**src/rtl/hmove_entry_sequencer_pkg.sv**
```systemverilog
// Shared types and constants for the human-move entry sequencer.
// Optional feature macro used by this bundle: HMOVE_DEBOUNCE_EN.
package hmove_pkg;

  typedef enum logic [2:0] {
    IDLE  = 3'd0,
    CHECK = 3'd1,
    ISSUE = 3'd2,
    WAIT  = 3'd3,
    DONE  = 3'd4
  } state_e;

  localparam int         NUM_SQUARES = 9;
  localparam logic [3:0] MAX_SQUARE  = 4'd8;
  localparam logic [8:0] BOARD_FULL  = 9'h1FF;

  // One-hot board bit for a square; squares above 8 map to no bit at all.
  function automatic logic [8:0] square_mask(input logic [3:0] sq);
    logic [8:0] m;
    if (sq <= MAX_SQUARE) begin
      m = 9'd1 << sq;
    end else begin
      m = 9'd0;
    end
    return m;
  endfunction

endpackage

```
**src/rtl/hmove_entry_sequencer_if.sv**
```systemverilog
// Game-side link of the sequencer: the human move goes out with a step
// strobe, the computer move and win flag come back.
interface hmove_entry_sequencer_if;
  logic [3:0] hMove;
  logic       step_pulse;
  logic [3:0] cMove;
  logic       win;

  // Sequencer side.
  modport master (output hMove, output step_pulse, input cMove, input win);
  // Game FSM side.
  modport slave  (input hMove, input step_pulse, output cMove, output win);
endinterface

```
**src/rtl/hmove_entry_sequencer_button_conditioner.sv**
```systemverilog
// Pushbutton conditioner: synchroniser, optional debounce, press-edge detect.
// Debounce is built only when HMOVE_DEBOUNCE_EN is defined.
// The press output is high for one cycle per button press.
module button_conditioner #(
  parameter int SYNC_STAGES     = 2,
  parameter int DEBOUNCE_CYCLES = 16
) (
  input  logic clock,
  input  logic reset_L,
  input  logic btn_L,
  output logic press
);

  // Synchroniser carries the "pressed" level (inverted button), cleared to released.
  logic [SYNC_STAGES-1:0] sync_q;
  logic                   level_s;
  logic                   prev_q;

  // Shift the asynchronous button level into the clock domain.
  always_ff @(posedge clock or negedge reset_L) begin
    if (!reset_L) begin
      sync_q <= '0;
    end else begin
      sync_q <= {sync_q[SYNC_STAGES-2:0], ~btn_L};
    end
  end

`ifdef HMOVE_DEBOUNCE_EN
  localparam int CNT_W = (DEBOUNCE_CYCLES > 1) ? $clog2(DEBOUNCE_CYCLES) : 1;
  localparam logic [CNT_W-1:0] CNT_LAST = CNT_W'(DEBOUNCE_CYCLES - 1);

  logic [CNT_W-1:0] deb_cnt_q, deb_cnt_d;
  logic             stable_q, stable_d;

  // Accept a new level only after it has differed from the stable one for the full window.
  always_comb begin
    stable_d  = stable_q;
    deb_cnt_d = '0;
    if (sync_q[SYNC_STAGES-1] != stable_q) begin
      if (deb_cnt_q == CNT_LAST) begin
        stable_d  = sync_q[SYNC_STAGES-1];
        deb_cnt_d = '0;
      end else begin
        deb_cnt_d = deb_cnt_q + 1'b1;
      end
    end else begin
      deb_cnt_d = '0;
    end
  end

  // Debounce state registers.
  always_ff @(posedge clock or negedge reset_L) begin
    if (!reset_L) begin
      stable_q  <= 1'b0;
      deb_cnt_q <= '0;
    end else begin
      stable_q  <= stable_d;
      deb_cnt_q <= deb_cnt_d;
    end
  end

  assign level_s = stable_q;
`else
  assign level_s = sync_q[SYNC_STAGES-1];
`endif

  // Remember the previous conditioned level for edge detection.
  always_ff @(posedge clock or negedge reset_L) begin
    if (!reset_L) begin
      prev_q <= 1'b0;
    end else begin
      prev_q <= level_s;
    end
  end

  // A press is the released-to-pressed transition; a held button gives one pulse.
  assign press = level_s & ~prev_q;

endmodule

```
**src/rtl/hmove_entry_sequencer.sv**
```systemverilog
// Human-move entry sequencer: turns a switch value plus an enter press into
// one validated hMove with a step strobe, then records the computer's reply.
// Optional feature macro: HMOVE_DEBOUNCE_EN (debounce in the button conditioner).
module hmove_entry_sequencer
  import hmove_pkg::*;
#(
  parameter int SYNC_STAGES     = 2,
  parameter int RESP_CYCLES     = 1,
  parameter int DEBOUNCE_CYCLES = 16
) (
  input  logic                    clock,
  input  logic                    reset_L,
  input  logic [3:0]              sw_move,
  input  logic                    enter_L,
  hmove_entry_sequencer_if.master game,
  output logic                    illegal,
  output logic [8:0]              board,
  output logic [3:0]              turn_count,
  output logic                    game_over
);

  localparam logic [3:0] RESP_LAST = 4'(RESP_CYCLES - 1);

  state_e     state_q, state_d;
  logic [3:0] hold_q, hold_d;
  logic [3:0] hmove_q, hmove_d;
  logic       illegal_q, illegal_d;
  logic [8:0] board_q, board_d;
  logic [3:0] turn_q, turn_d;
  logic [3:0] wait_cnt_q, wait_cnt_d;

  logic       press_s;
  logic       legal_s;
  logic       sample_s;
  logic [8:0] board_upd_s;
  logic       step_pulse_s;
  logic       game_over_s;

  button_conditioner #(
    .SYNC_STAGES     (SYNC_STAGES),
    .DEBOUNCE_CYCLES (DEBOUNCE_CYCLES)
  ) u_enter (
    .clock   (clock),
    .reset_L (reset_L),
    .btn_L   (enter_L),
    .press   (press_s)
  );

  // A move is legal when it names a real square that is still empty.
  assign legal_s = (hold_q <= MAX_SQUARE) &&
                   ((board_q & square_mask(hold_q)) == 9'd0);

  // cMove is sampled on the last response-wait cycle.
  assign sample_s = (state_q == WAIT) && (wait_cnt_q == RESP_LAST);

  // An illegal or already-taken cMove leaves the board as it is.
  assign board_upd_s = board_q | square_mask(game.cMove);

  // State register.
  always_ff @(posedge clock or negedge reset_L) begin
    if (!reset_L) begin
      state_q <= IDLE;
    end else begin
      state_q <= state_d;
    end
  end

  // Next-state decision.
  always_comb begin
    state_d = state_q;
    case (state_q)
      IDLE: begin
        if (press_s) state_d = CHECK;
        else         state_d = IDLE;
      end
      CHECK: begin
        if (legal_s) state_d = ISSUE;
        else         state_d = IDLE;
      end
      ISSUE: state_d = WAIT;
      WAIT: begin
        if (sample_s) begin
          if (game.win || (board_upd_s == BOARD_FULL)) state_d = DONE;
          else                                         state_d = IDLE;
        end else begin
          state_d = WAIT;
        end
      end
      DONE:    state_d = DONE;
      default: state_d = IDLE;
    endcase
  end

  // Datapath next values: latch the switch, accept/reject, record both moves.
  always_comb begin
    hold_d     = hold_q;
    hmove_d    = hmove_q;
    illegal_d  = illegal_q;
    board_d    = board_q;
    turn_d     = turn_q;
    wait_cnt_d = wait_cnt_q;
    case (state_q)
      IDLE: begin
        if (press_s) hold_d = sw_move;
        else         hold_d = hold_q;
      end
      CHECK: begin
        if (legal_s) begin
          hmove_d   = hold_q;
          illegal_d = 1'b0;
        end else begin
          illegal_d = 1'b1;
        end
      end
      ISSUE: begin
        board_d    = board_q | square_mask(hmove_q);
        turn_d     = turn_q + 4'd1;
        wait_cnt_d = 4'd0;
      end
      WAIT: begin
        if (sample_s) board_d    = board_upd_s;
        else          wait_cnt_d = wait_cnt_q + 4'd1;
      end
      default: begin
        hold_d = hold_q;
      end
    endcase
  end

  // Datapath registers; reset aborts any turn in progress.
  always_ff @(posedge clock or negedge reset_L) begin
    if (!reset_L) begin
      hold_q     <= 4'd0;
      hmove_q    <= 4'd0;
      illegal_q  <= 1'b0;
      board_q    <= 9'd0;
      turn_q     <= 4'd0;
      wait_cnt_q <= 4'd0;
    end else begin
      hold_q     <= hold_d;
      hmove_q    <= hmove_d;
      illegal_q  <= illegal_d;
      board_q    <= board_d;
      turn_q     <= turn_d;
      wait_cnt_q <= wait_cnt_d;
    end
  end

  // State-decoded outputs: strobe in ISSUE, sticky game_over in DONE.
  always_comb begin
    step_pulse_s = 1'b0;
    game_over_s  = 1'b0;
    case (state_q)
      ISSUE:   step_pulse_s = 1'b1;
      DONE:    game_over_s  = 1'b1;
      default: step_pulse_s = 1'b0;
    endcase
  end

  assign game.hMove      = hmove_q;
  assign game.step_pulse = step_pulse_s;
  assign illegal         = illegal_q;
  assign board           = board_q;
  assign turn_count      = turn_q;
  assign game_over       = game_over_s;

endmodule

```
**src/flat_wrapper.sv**
```systemverilog
// flat-port wrapper written by rule: the top's interface ports become plain ports
module hmove_entry_sequencer_flat import hmove_pkg::*;
#(
  parameter int SYNC_STAGES     = 2,
  parameter int RESP_CYCLES     = 1,
  parameter int DEBOUNCE_CYCLES = 16
)
  (clock, reset_L, sw_move, enter_L, illegal, board, turn_count, game_over, game_hMove, game_step_pulse, game_cMove, game_win);
  hmove_entry_sequencer_if game_i ();
  input  logic clock;
  input  logic reset_L;
  input  logic [3:0] sw_move;
  input  logic enter_L;
  output logic illegal;
  output logic [8:0] board;
  output logic [3:0] turn_count;
  output logic game_over;
  output wire logic [$bits(game_i.hMove)-1:0] game_hMove;
  output wire logic [$bits(game_i.step_pulse)-1:0] game_step_pulse;
  input wire logic [$bits(game_i.cMove)-1:0] game_cMove;
  input wire logic [$bits(game_i.win)-1:0] game_win;
  assign game_hMove = game_i.hMove;
  assign game_step_pulse = game_i.step_pulse;
  assign game_i.cMove = game_cMove;
  assign game_i.win = game_win;
  hmove_entry_sequencer #(.SYNC_STAGES(SYNC_STAGES), .RESP_CYCLES(RESP_CYCLES), .DEBOUNCE_CYCLES(DEBOUNCE_CYCLES)) u_core (.clock(clock), .reset_L(reset_L), .sw_move(sw_move), .enter_L(enter_L), .game(game_i), .illegal(illegal), .board(board), .turn_count(turn_count), .game_over(game_over));
endmodule
```
**config.mk**
```make
export PLATFORM = asap7
export DESIGN_NAME = hmove_entry_sequencer_flat
export DESIGN_NICKNAME = d
export VERILOG_FILES = /design/src/rtl/hmove_entry_sequencer_pkg.sv /design/src/rtl/hmove_entry_sequencer_if.sv /design/src/rtl/hmove_entry_sequencer_button_conditioner.sv /design/src/rtl/hmove_entry_sequencer.sv /design/src/flat_wrapper.sv
export SDC_FILE = /design/constraint.sdc
export NUM_CORES = 1
export LEC_CHECK = 0
export BUFFER_PORTS_ARGS = -buffer_cell BUFx2_ASAP7_75t_R
export CAP_MARGIN = 20
export CORE_MARGIN = 0.75
export CORE_UTILIZATION = 56
export CORNER = TC
export CTS_CLUSTER_SIZE = 20
export DETAILED_ROUTE_END_ITERATION = 7
export GPL_TIMING_DRIVEN = 0
export HOLD_SLACK_MARGIN = 2.0
export PLACE_DENSITY = 0.81
export SYNTH_ARGS = -nofsm -noshare
export SYNTH_HDL_FRONTEND = slang
export SYNTH_SLANG_ARGS = --single-unit
```
**constraint.sdc**
```tcl
# times in ps, capacitances in fF
create_clock -name clock -period 340 [get_ports clock]
set_clock_uncertainty 10 [all_clocks]
set_input_delay 51 -clock clock [delete_from_list [all_inputs] [get_ports clock]]
set_output_delay 51 -clock clock [all_outputs]
set_load 0.5 [all_outputs]
```
# == Word level (Yosys, flattened, before mapping) ==
# Index checks and enable logic that the tools add are counted.
# Widths: inputs -> output; s select.
# word_totals
in_bits,12
regBits,32
wordCells,57
output_inout_bits,20
# classes
n_eq_ne,7
n_mux,16
reduce_logical,11
order_cmp,3
shifts,3
n_bitwise,6
addsub,2
# ops
cell,count
$mux 9,5
$shl 1x4->9 const A,3
$or 9x9->9,2
$pmux 9 s2,1
$pmux 3 s5,1
$le 4x4->1 const B,3
$and 9x9->9,1
$eq 9x9->1 const B,1
$logic_not 9->1,1
$add 4x1->4 const B,2
$pmux 4 s2,1
$reduce_and 2->1,4
$eq 3x2->1 const B,2
$mux 3,2
$logic_not 4->1,1
$mux 1,4
$mux 4,1
$eq 3x1->1 const B,1
$eq 3x3->1 const B,1
$logic_not 3->1,1
$logic_and 1x1->1,2
$mux 2,1
$ne 2x1->1 const B,1
$ne 2x2->1 const B,1
other kinds (4),5

# == Depth between registers and ports, before layout ==
# Gate-level depths: netlist of run 1.
# depth
word_depth,8
depth_mapped,6
depth_no_buf,6

# == Modules after synthesis ==
# From an unflattened synthesis of run 1, not the netlist that was laid out.
# hier_totals
hier_cells,189
hier_area_um2,26.273
# by_module_without_submodules
mod,instances,seq_area_each_um2,cells_per_inst,area_each_um2
hmove_entry_sequencer,1,10.993,181,24.771
button_conditioner,1,1.137,8,1.502

# == Worst setup path after synthesis of run 1 ==
# OpenSTA, ideal clock, no wires.
# synth_timing
kind,reg-to-reg
startpoint,reg u_core.hold_q[1]
endpoint,"reg u_core.hmove_q[0], in the netlist u_core.game.hMove[0]"
required_ps,311.1
period_less_slack_ps,255.1
setup_ps,18.9
arrival_ps,226.2
n_path_buf,1
setup_slack_ps,84.9
stages_incl_launch_ff,7
path_cell_list,DFFASRHQNx1 > BUFx6f > NAND2x1 > OA211x2 > OA211x2 > NOR3x1 > OA21x2
# synth_between
elab_chain_cells,6
elab_cells_between_ends,7
cone_classes,1 x order compare; 1 x shift; 1 x mux; 1 x bitwise; 3 x reduce/logical
# synth_rtl
element,line,rtl
start: declaration,hmove_entry_sequencer.sv:25,"logic [3:0] hold_q, hold_d;"
start signal: assignment,hmove_entry_sequencer.sv:140,hold_q <= hold_d;
$le 4x4->1 / $shl 1x4->9 (equally long branches),"hmove_entry_sequencer_pkg.sv:20, hmove_entry_sequencer.sv:50, hmove_entry_sequencer_pkg.sv:21",
$mux 9,hmove_entry_sequencer_pkg.sv:20,if (sq <= MAX_SQUARE) begin
$and 9x9->9,hmove_entry_sequencer.sv:51,((board_q & square_mask(hold_q)) == 9'd0);
$logic_not 9->1,hmove_entry_sequencer.sv:51,
$logic_and 1x1->1 (*),hmove_entry_sequencer.sv:50,assign legal_s = (hold_q <= MAX_SQUARE) &&
$reduce_and 2->1 (no source line) (*),n/a,
end signal: assignment,hmove_entry_sequencer.sv:141,hmove_q <= hmove_d;
end: declaration,hmove_entry_sequencer.sv:26,"logic [3:0] hmove_q, hmove_d;"
# Every way passes the cells marked *; elsewhere a longest branch is shown, timed or not.
# A chain may end at the register's enable or synchronous reset.

# == Worst setup path in the final report of run 1 ==
# layout_timing
startpoint,reg u_core.state_q[0]
endpoint,out game_step_pulse
# layout_between
elab_chain_cells,2
# layout_rtl
element,line,rtl
start: declaration,hmove_entry_sequencer.sv:24,"state_e state_q, state_d;"
start signal: assignment,hmove_entry_sequencer.sv:64,state_q <= state_d;
$eq 3x2->1,hmove_entry_sequencer.sv:153,case (state_q)
$mux 1,hmove_entry_sequencer.sv:153,
end: declaration,flat_wrapper.sv:19,output wire logic [$bits(game_i.step_pulse)-1:0] game_step_pulse;
# Every way passes these cells.

==> results of run 1 <==
==> per-stage QoR <==
step                instances   util  setup slack (ps)
floorplan                 201      -              84.9
global placement          280  0.693              73.9
detailed placement        280  0.693              73.7
CTS                       289  0.711              40.3
global route              289  0.711              29.0
finish                    289  0.711              39.8
==> sequential cells by signal, summed over array words and instances, names as in the netlist <==
register / count
u_core.board: 9
u_core.game.hMove: 4
u_core.hold_q: 4
u_core.illegal: 1
u_core.state_q: 3
u_core.turn_count: 4
u_core.u_enter.prev_q: 1
u_core.u_enter.sync_q: 2
u_core.wait_cnt_q: 4
==> Yosys cell counts (3+ instances only) <==
cell          n  area, µm²
AND4x1        3      0.306
OA21x2        9      0.919
AO32x1        4      0.467
AND3x1       13       1.14
NOR2x1        8      0.700
XNOR2x2       3      0.481
NAND2x1       6      0.525
DFFASRHQNx1  32       12.1
AO21x1       12       1.05
OA211x2       6      0.700
AO221x1       6      0.875
OR3x1         4      0.350
OR4x1         5      0.510
INVx1        33       1.44
AND2x2       10      0.875
==> cell usage in the layout, fill, tap and decap left out <==
cell         netlist  layout
BUFx6f             1       1
NOR2x1             8       8
NOR3x1             1       1
OR3x1              4       4
AND5x1             1       1
AO21x1            12      12
AOI211x1           1       1
OAI21x1            2       2
NAND2x1            6       6
AO32x1             4       4
OR4x1              5       5
AOI21x1            2       2
TIEHIx1            1      32
AND3x1            13      13
INVx2              2       2
OA21x2             9       9
XOR2x2             1       1
DFFASRHQNx1       32      32
BUFx2              0      39
AND2x2            10      10
AND4x2             1       1
BUFx8              0       1
OA211x2            6       6
OA222x2            1       1
AND4x1             3       3
XNOR2x2            3       3
INVx1             33      33
AO221x1            6       6
OR2x2              2       2
==> power by group through the flow <==
stage,combinational [mW],clock [mW],sequential (mW)
global route,0.276,0.0705,0.207
detailed placement,0.260,0,0.207
global placement,0.259,0,0.206
CTS,0.262,0.0666,0.204
finish,0.261,0.0662,0.203
floorplan,0.196,0,0.202
==> layer usage <==
layer	routed length [µm]	GRT usage	share of wire
M7	0	0	0
M6	0	0	0
M5	16	0.0343	0.037
M4	48	0.0250	0.11
M3	211	0.167	0.48
M2	159	0.208	0.36
==> area by class of cell <==
class | count | area [µm²] | share of cell area
multi-input cells | 101 | 10.4 | 0.347
clock buffers | 8 | 0.685 | 0.0228
plain buffers | 1 | 0.146 | 0.00484
well taps | 48 | 1.40 | 0.0465
repair buffers | 32 | 2.33 | 0.0775
inverters | 35 | 1.56 | 0.0518
tie cells | 32 | 1.40 | 0.0465
flip-flops and latches | 32 | 12.1 | 0.403
==> kinds of logic after synthesis <==
family / count (synthesis)
DFF: 32
and+or+nand+nor: 54
AOI/OAI and AO/OA: 43
xor gates and xnor gates: 4
other: 1
buffers and inverters: 36
==> how the worst min path moves through the flow <==
stage | endpoint | cells after the start
after detailed placement | u_core.u_enter.sync_q[1] | 1
after CTS | u_core.u_enter.sync_q[0] | 3
final | u_core.u_enter.sync_q[0] | 3
after global routing | u_core.hold_q[2] | 2
after global placement | u_core.u_enter.sync_q[1] | 1
after floorplan | u_core.board[0] | 0
==> what timing repair did <==
action                    4_1_cts  5_1_grt
hold endpoints to repair        1        0
hold buffers                    1        0
setup buffers                   0        0
==> tightest hold or removal path, cell delays in order <==
cell	delay [ps]
BUFx2	13
BUFx2	15
INVx1	6
==> results.cfg, run 1 <==
[clock_tree]
path_clk_slew_ps = 29
cts_buffer_depth = 2
cts_buffers = 5
cts_sinks = 32
cts_tree = done
cts_max_level = 2
root_buffer = BUFx2
clock_latency_ps = 51
ctsResizeCount = 0

[logic_synthesis]
syn_area_um2 = 24.3
synth_flop_cell = DFFASRHQNx1
synth_comb_area_leader = simple AND/OR/NAND/NOR gates
synthArstFlopShare = 1.00
synth_simple_gate_area_share = 0.204
netlist_instances = 170
yosysWarnings = 1
synth_xor_xnor_area_share = 0.0264
syn_area_per_cell_um2 = 0.143
synth-adder-area-share = 0
yosys.cell_types.count = 27
synth.ff_latch_count = 32
ys_seq_area_frac = 0.499
synth-compound-area-share = 0.198

[floorplan]
die_area_um2 = 65.4
coreArea_um2 = 42.3
die_w_um = 8.09
num_rows = 24
ios = 32
die-height_um = 8.09
initial_core_util = 0.574

[setup_path]
crit_end = game_step_pulse
reg2regPathDepth = 6
cp-end-kind = output pin
critPathLaunchType = flop
critPathKind = reg -> out
critPathSlowestCell = DFFASRHQNx1
crit_required_ps = 279
startpoint = u_core.state_q[0]
cp_common_cell = INVx2
timing.rr.end = u_core.game.hMove[1]
reg2reg_from = u_core.hold_q[1]
r2r_setup_slack_ps = 67
path_depth = 4
slowest_delay_ps = 80
worst-path-buf-inv = 3
path_delay_family = flip-flops
worstPathCellList = INVx2 -> OR3x1 -> INVx2 -> BUFx2
crit_fanout = 6
crit_arrival_ps = 239

[grt]
grt_start_max_net_pins = 33
grt_util_all_layers = 0.0886
grt_pass1_wl_um = 738
overflow = 0
grt_pass1_vias = 1635

[status]
status = complete, no violations

[power_and_ir_drop]
net-switching-power_mw = 0.197
switching_share = 0.372
p_leak_nw = 18.7
p_seq_frac = 0.383
irDropWorstVdd_v = 0.00351
powerDensity_mw_per_mm2 = 17600
p_int_mw = 0.333
p_comb_frac = 0.492
p_total_mw = 0.531
p_clk_frac = 0.125

[drt]
viasPerCell = 6.35
dr.pass1.iters = 3
drt-initial-drc-count = 51
drc = 0
wirelength_um = 436
dr_total_vias = 1835
antenna_left = 0
post_drt_wl_per_cell_um = 1.51

[finish]
stdcell_area_um2 = 30.1
n_antenna_cell = 0
fillers = 229
final_layout_size_suffix_gt1_frac = 0.315
syn2layout_area_growth_pct = 23.7
num-nets-final = 252

[sta]
rsz0062_at_grt = false
final_max_slew_viol_count = 0
min_period_ps = 300
finalSetupViolCount = 0
slew_headroom = 0.572
fin_hold_ws_ps = 6.41
fmax_ghz = 3.33
final-hold-violation-count = 0
timing.final.crit_share = 0.883
tightestPinTransition_ps = 137
setup_tns_ps = 0

[place]
place_hpwl_um = 338
io_buffers = 31
placed_area_um2 = 29.3
gp_congestion = 0.522

[flow_run]
maxCapViolations = 0

[worst_hold_path]
hold_start = enter_L
min-delay-path-class = in -> reg
(Power assumes the default switching activity.)
==> run 2, diff against run 1 <==
--- a/config.mk
+++ b/config.mk
@@ -5,10 +5,11 @@
 export SDC_FILE = /design/constraint.sdc
 export NUM_CORES = 1
 export LEC_CHECK = 0
+export ABC_AREA = 1
 export BUFFER_PORTS_ARGS = -buffer_cell BUFx2_ASAP7_75t_R
 export CAP_MARGIN = 20
 export CORE_MARGIN = 0.75
-export CORE_UTILIZATION = 56
+export CORE_UTILIZATION = 57
 export CORNER = TC
 export CTS_CLUSTER_SIZE = 20
 export DETAILED_ROUTE_END_ITERATION = 7
==> results.cfg, run 2 <==
[clock_tree]
cts_max_level = 2
path_clk_slew_ps = 33
cts_buffer_depth = 2
clock_latency_ps = 53
cts_tree = done
root_buffer = BUFx2
post-cts-setup-buffers = 0
hold_buffers = 1
ctsResizeCount = 0
cts_buffers = 5
cts_sinks = 32

[floorplan]
ios = 32
die_w_um = 8.58
coreArea_um2 = 49.7
initial_core_util = 0.576
die-height_um = 8.58
die_area_um2 = 73.7
num_rows = 26

[drt]
wl_m2_um = 187
wirelength_um = 495
wl_m4_um = 44
drt-initial-drc-count = 48
drc = 0
dr_total_vias = 2000
dr.pass1.iters = 3
viasPerCell = 6.10
post_drt_wl_per_cell_um = 1.51
antenna_left = 0
top_layer = M5
wl_m3_um = 249

[logic_synthesis]
synthTopCellsByArea = DFFASRHQNx1 (42%), OAI21x1 (8.2%), NOR2x1 (5.8%), AO21x1 (4.6%), INVx1 (4.3%)
netlist_instances = 202
ys_seq_area_frac = 0.424
yosysWarnings = 1
yosysTopAreaCellShare = 0.424
synth_commonest_cells = DFFASRHQNx1 (32), INVx1 (28), OAI21x1 (20), NOR2x1 (19), AO21x1 (15)
yosys.cell_types.count = 33
synth.ff_latch_count = 32
yosys.area.top_type = DFFASRHQNx1
synthArstFlopShare = 1.00
syn_area_um2 = 28.6
syn_area_per_cell_um2 = 0.142
synth_most_common_cell = DFFASRHQNx1
synth_flop_cell = DFFASRHQNx1

[finish]
final_layout_size_suffix_gt1_frac = 0.312
syn2layout_area_growth_pct = 21.7
n_antenna_cell = 0
fillers = 287
largest_reg_flops = 9
final_common_cell = BUFx2
final_cell_mix = BUFx2 (40), DFFASRHQNx1 (32), TIEHIx1 (32)
final_util = 0.701
num-nets-final = 287

[sta]
tightestPinTransition_ps = 141
setup_tns_ps = 0
slew_headroom = 0.560
fmax_ghz = 3.47
final_max_slew_viol_count = 0
rsz0062_at_grt = false
min_period_ps = 288
fin_ws_ps = 51.5
final-hold-violation-count = 0
timing.final.crit_share = 0.848
finalSetupViolCount = 0

[setup_path]
worst-path-buf-inv = 3
slowest_delay_ps = 82
crit_arrival_ps = 227
critPathLaunchType = flop
crit_required_ps = 279
crit_fanout = 10
critPathSlowestCell = DFFASRHQNx1
critPathKind = reg -> out
path_delay_family = flip-flops
cp-end-kind = output pin
worstPathCellList = INVx2 -> AND3x1 -> BUFx3 -> BUFx2

[power_and_ir_drop]
powerDensity_mw_per_mm2 = 4410
irDropWorstVdd_v = 0.00145
p_leak_nw = 29.9
p_total_mw = 0.154

[worst_hold_path]
min-delay-path-class = in -> reg

[status]
status = complete, no violations

[grt]
overflow = 0
grt_util_all_layers = 0.0869
grt_pass1_wl_um = 827
grt_start_max_net_pins = 33
grt_pass1_vias = 1908

[place]
gp_congestion = 0.589
place_hpwl_um = 391
io_buffers = 31
place_ws_ps = 95.5

[flow_run]
maxCapViolations = 0
-- run 2: cell types whose count changed after synthesis, moves of 6 or more --
cell,change
OAI21x1,+18
NOR2x1,+11
AND2x2,-6
NAND2x1,+6
NAND2x2,+6
OA211x2,-6
-- run 2: kinds of logic (layout without fill, tap and decap cells) --
group	Yosys count	count (layout)	share of synthesized area
compound gates	55	55	0.216
xor+xnor	6	6	0.0336
buf+inv	41	84	0.0861
flops	32	32	0.424
other cells	1	32	0.00153
simple gates	67	67	0.239
-- run 2: worst reg2reg max path, stage delays in order, from the launching register on --
cell         delay, ps
DFFASRHQNx1         79
INVx1               23
NOR2x1              24
AND3x1              29
NAND2x1             20
NOR2x1              16
XOR2x2              36
-- run 2: layout make-up --
cell class	instances	area, µm²	share of cell area
multi-input cells	128	14.0	0.401
flip-flops and latches	32	12.1	0.348
repair buffers	35	2.55	0.0733
inverters	38	1.97	0.0565
well taps	52	1.52	0.0436
tie cells	32	1.40	0.0402
clock buffers	7	0.714	0.0205
plain buffers	3	0.496	0.0142
clock inverters	1	0.0729	0.00209
-- run 2: per-layer routing --
layer / GRT usage / vias to the layer above
M2: 0.183 / 1100
M7: 0 / -
M1: - / 770
M6: 0 / 0
M3: 0.180 / 109
M5: 0.0266 / 0
M4: 0.0313 / 21
-- run 2: through the flow --
stage	hold WS, ps	instance area [µm²]	instances
CTS	4.60	34.6	325
finish	6.26	34.8	328
global placement	37.6	33.7	316
floorplan	19.8	30.0	233
detailed placement	37.8	33.7	316
global route	2.77	34.8	328
-- run 2: power breakdown --
| group | switching, mW | internal [mW] | total (mW) |
|---|---|---|---|
| logic | 0.00946 | 0.00346 | 0.0129 |
| registers | 0.000189 | 0.0666 | 0.0668 |
| clock network | 0.0383 | 0.0357 | 0.0740 |
-- run 2: path summary, 6_finish.rpt --
path	to	slack [ps]	cells after the start	startpoint
hold reg to reg	u_core.u_enter.sync_q[1]	29	1	u_core.u_enter.sync_q[0]
hold / removal	u_core.u_enter.sync_q[0]	6	3	enter_L
min in group asynchronous	u_core.board[0]	8	1	reset_L
setup reg to reg	u_core.turn_count[3]	90	6	u_core.state_q[2]
max in group asynchronous	u_core.u_enter.prev_q	278	1	reset_L
setup / recovery	game_step_pulse	52	4	u_core.state_q[1]
==> run 3, diff against run 2 <==
==> constraint.sdc (replaced) <==
# times in ps, capacitances in fF
create_clock -name clock -period 270 [get_ports clock]
set_clock_uncertainty 10 [all_clocks]
set_input_delay 40.5 -clock clock [delete_from_list [all_inputs] [get_ports clock]]
set_output_delay 40.5 -clock clock [all_outputs]
set_load 0.5 [all_outputs]
==> results.cfg, run 3 (synthesis gave the netlist of run 2 again) <==
[floorplan]
die_w_um = 8.58
ios = 32
die-height_um = 8.58
coreArea_um2 = 49.7
num_rows = 26
die_area_um2 = 73.7
initial_core_util = 0.576

[sta]
rsz0062_at_grt = false
tightestPinTransition_ps = 143
timing.final.crit_share = 0.955
min_period_ps = 258
final-hold-violation-count = 0
slew_headroom = 0.554
fmax_ghz = 3.88
setup_tns_ps = 0
final_max_slew_viol_count = 0
finalSetupViolCount = 0

[drt]
wirelength_um = 500
drc = 0
viasPerCell = 6.05
wl_m4_um = 42
wl_m3_um = 254
antenna_left = 0
dr.pass1.iters = 4
dr_total_vias = 2016
wl_m2_um = 188
drt-initial-drc-count = 45
post_drt_wl_per_cell_um = 1.50

[setup_path]
critPathKind = reg -> out
path_depth = 4
path_delay_family = flip-flops
crit_arrival_ps = 207
worst-path-buf-inv = 3
critPathSlowestCell = DFFASRHQNx1
critPathLaunchType = flop
worstPathCellList = INVx2 -> AND3x1 -> BUFx6f -> BUFx2
slowest_delay_ps = 71
reg2regPathDepth = 6
cp-end-kind = output pin
crit_fanout = 10
crit_required_ps = 220

[clock_tree]
cts_sinks = 32
cts_buffers = 5
cts_buffer_depth = 2
cts_max_level = 2
clock_latency_ps = 52
root_buffer = BUFx2
path_clk_slew_ps = 33
cts_tree = done

[finish]
fillers = 285
final_cell_mix = BUFx2 (44), DFFASRHQNx1 (32), TIEHIx1 (32)
n_antenna_cell = 0
largest_reg_flops = 9
final_common_cell = BUFx2
num-nets-final = 292
multi_input_area_um2 = 14.0
final_util = 0.710
final_cell_count_no_fill = 333
syn2layout_area_growth_pct = 23.2
final_layout_size_suffix_gt1_frac = 0.324
regArea_um2 = 12.1

[power_and_ir_drop]
p_seq_frac = 0.433
p_int_mw = 0.134
p_leak_nw = 30.6
net-switching-power_mw = 0.0605
p_total_mw = 0.194
p_clk_frac = 0.478
irDropWorstVdd_v = 0.00178
switching_share = 0.311
powerDensity_mw_per_mm2 = 5510
p_comb_frac = 0.089

[grt]
grt_start_max_net_pins = 33
grt_util_all_layers = 0.0876
grt_pass1_wl_um = 838
grt_pass1_vias = 1941
overflow = 0

[place]
io_buffers = 31
placed_cells_incl_taps = 316
place_hpwl_um = 391
gp_congestion = 0.589

[status]
status = complete, no violations

[worst_hold_path]
min-delay-path-class = in -> reg
hold_depth = 3

[flow_run]
maxCapViolations = 0
-- run 3: cell type report --
class | count | share of cell area
multi-input combinational | 128 | 0.396
sequential | 32 | 0.344
timing repair buffer | 40 | 0.0831
inverter | 38 | 0.0558
tap | 52 | 0.0430
tie | 32 | 0.0397
clock buffer | 7 | 0.0203
buffer | 3 | 0.0157
clock inverter | 1 | 0.00207
-- run 3: tightest hold or removal path: cells and delay by family --
family	cells	cell delay, ps
AO/OA/AOI/OAI	1	20
buffers and inverters	2	32
-- run 3: power groups by stage --
| stage | Sequential [mW] | Combinational, mW | Clock, mW |
|---|---|---|---|
| floorplan | 0.0871 | 0.00857 | 0 |
| global placement | 0.0871 | 0.0151 | 0 |
| detailed placement | 0.0871 | 0.0152 | 0 |
| CTS | 0.0841 | 0.0171 | 0.0938 |
| global route | 0.0840 | 0.0184 | 0.0992 |
| finish | 0.0841 | 0.0173 | 0.0930 |
-- run 3: repair_timing --
item	in CTS	in global routing
gates cloned	0	0
gates resized for setup	0	1
hold buffers	8	0
hold endpoints to repair	26	0
setup buffers	1	0
endpoints found under the setup margin	1	1
-- run 3: final timing paths --
check / startpoint / to / slack, ps
worst max register to register: u_core.state_q[2] / u_core.turn_count[3] / 24
worst min register to register: u_core.u_enter.sync_q[0] / u_core.u_enter.sync_q[1] / 29
worst min-delay path: sw_move[2] / u_core.hold_q[2] / 11
worst max-delay path: u_core.state_q[1] / game_step_pulse / 12
max in group asynchronous: reset_L / u_core.turn_count[0] / 202
min in group asynchronous: reset_L / u_core.board[0] / 14
-- run 3: per-stage QoR --
step / setup WS [ps] / area, µm² / hold WS (ps)
2_1_floorplan: 37.2 / 30.0 / 9.34
6_report: 12.2 / 35.3 / 11.3
3_3_place_gp: 26.9 / 33.7 / 37.6
3_5_place_dp: 25.5 / 33.7 / 37.8
4_1_cts: 8.44 / 35.2 / 9.55
5_1_grt: 2.45 / 35.3 / 5.74
-- run 3: layer usage --
| metal | share of wire | track usage |
|---|---|---|
| M7 | 0 | 0 |
| M6 | 0 | 0 |
| M5 | 0.030 | 0.0277 |
| M4 | 0.084 | 0.0291 |
| M3 | 0.51 | 0.184 |
| M2 | 0.38 | 0.184 |
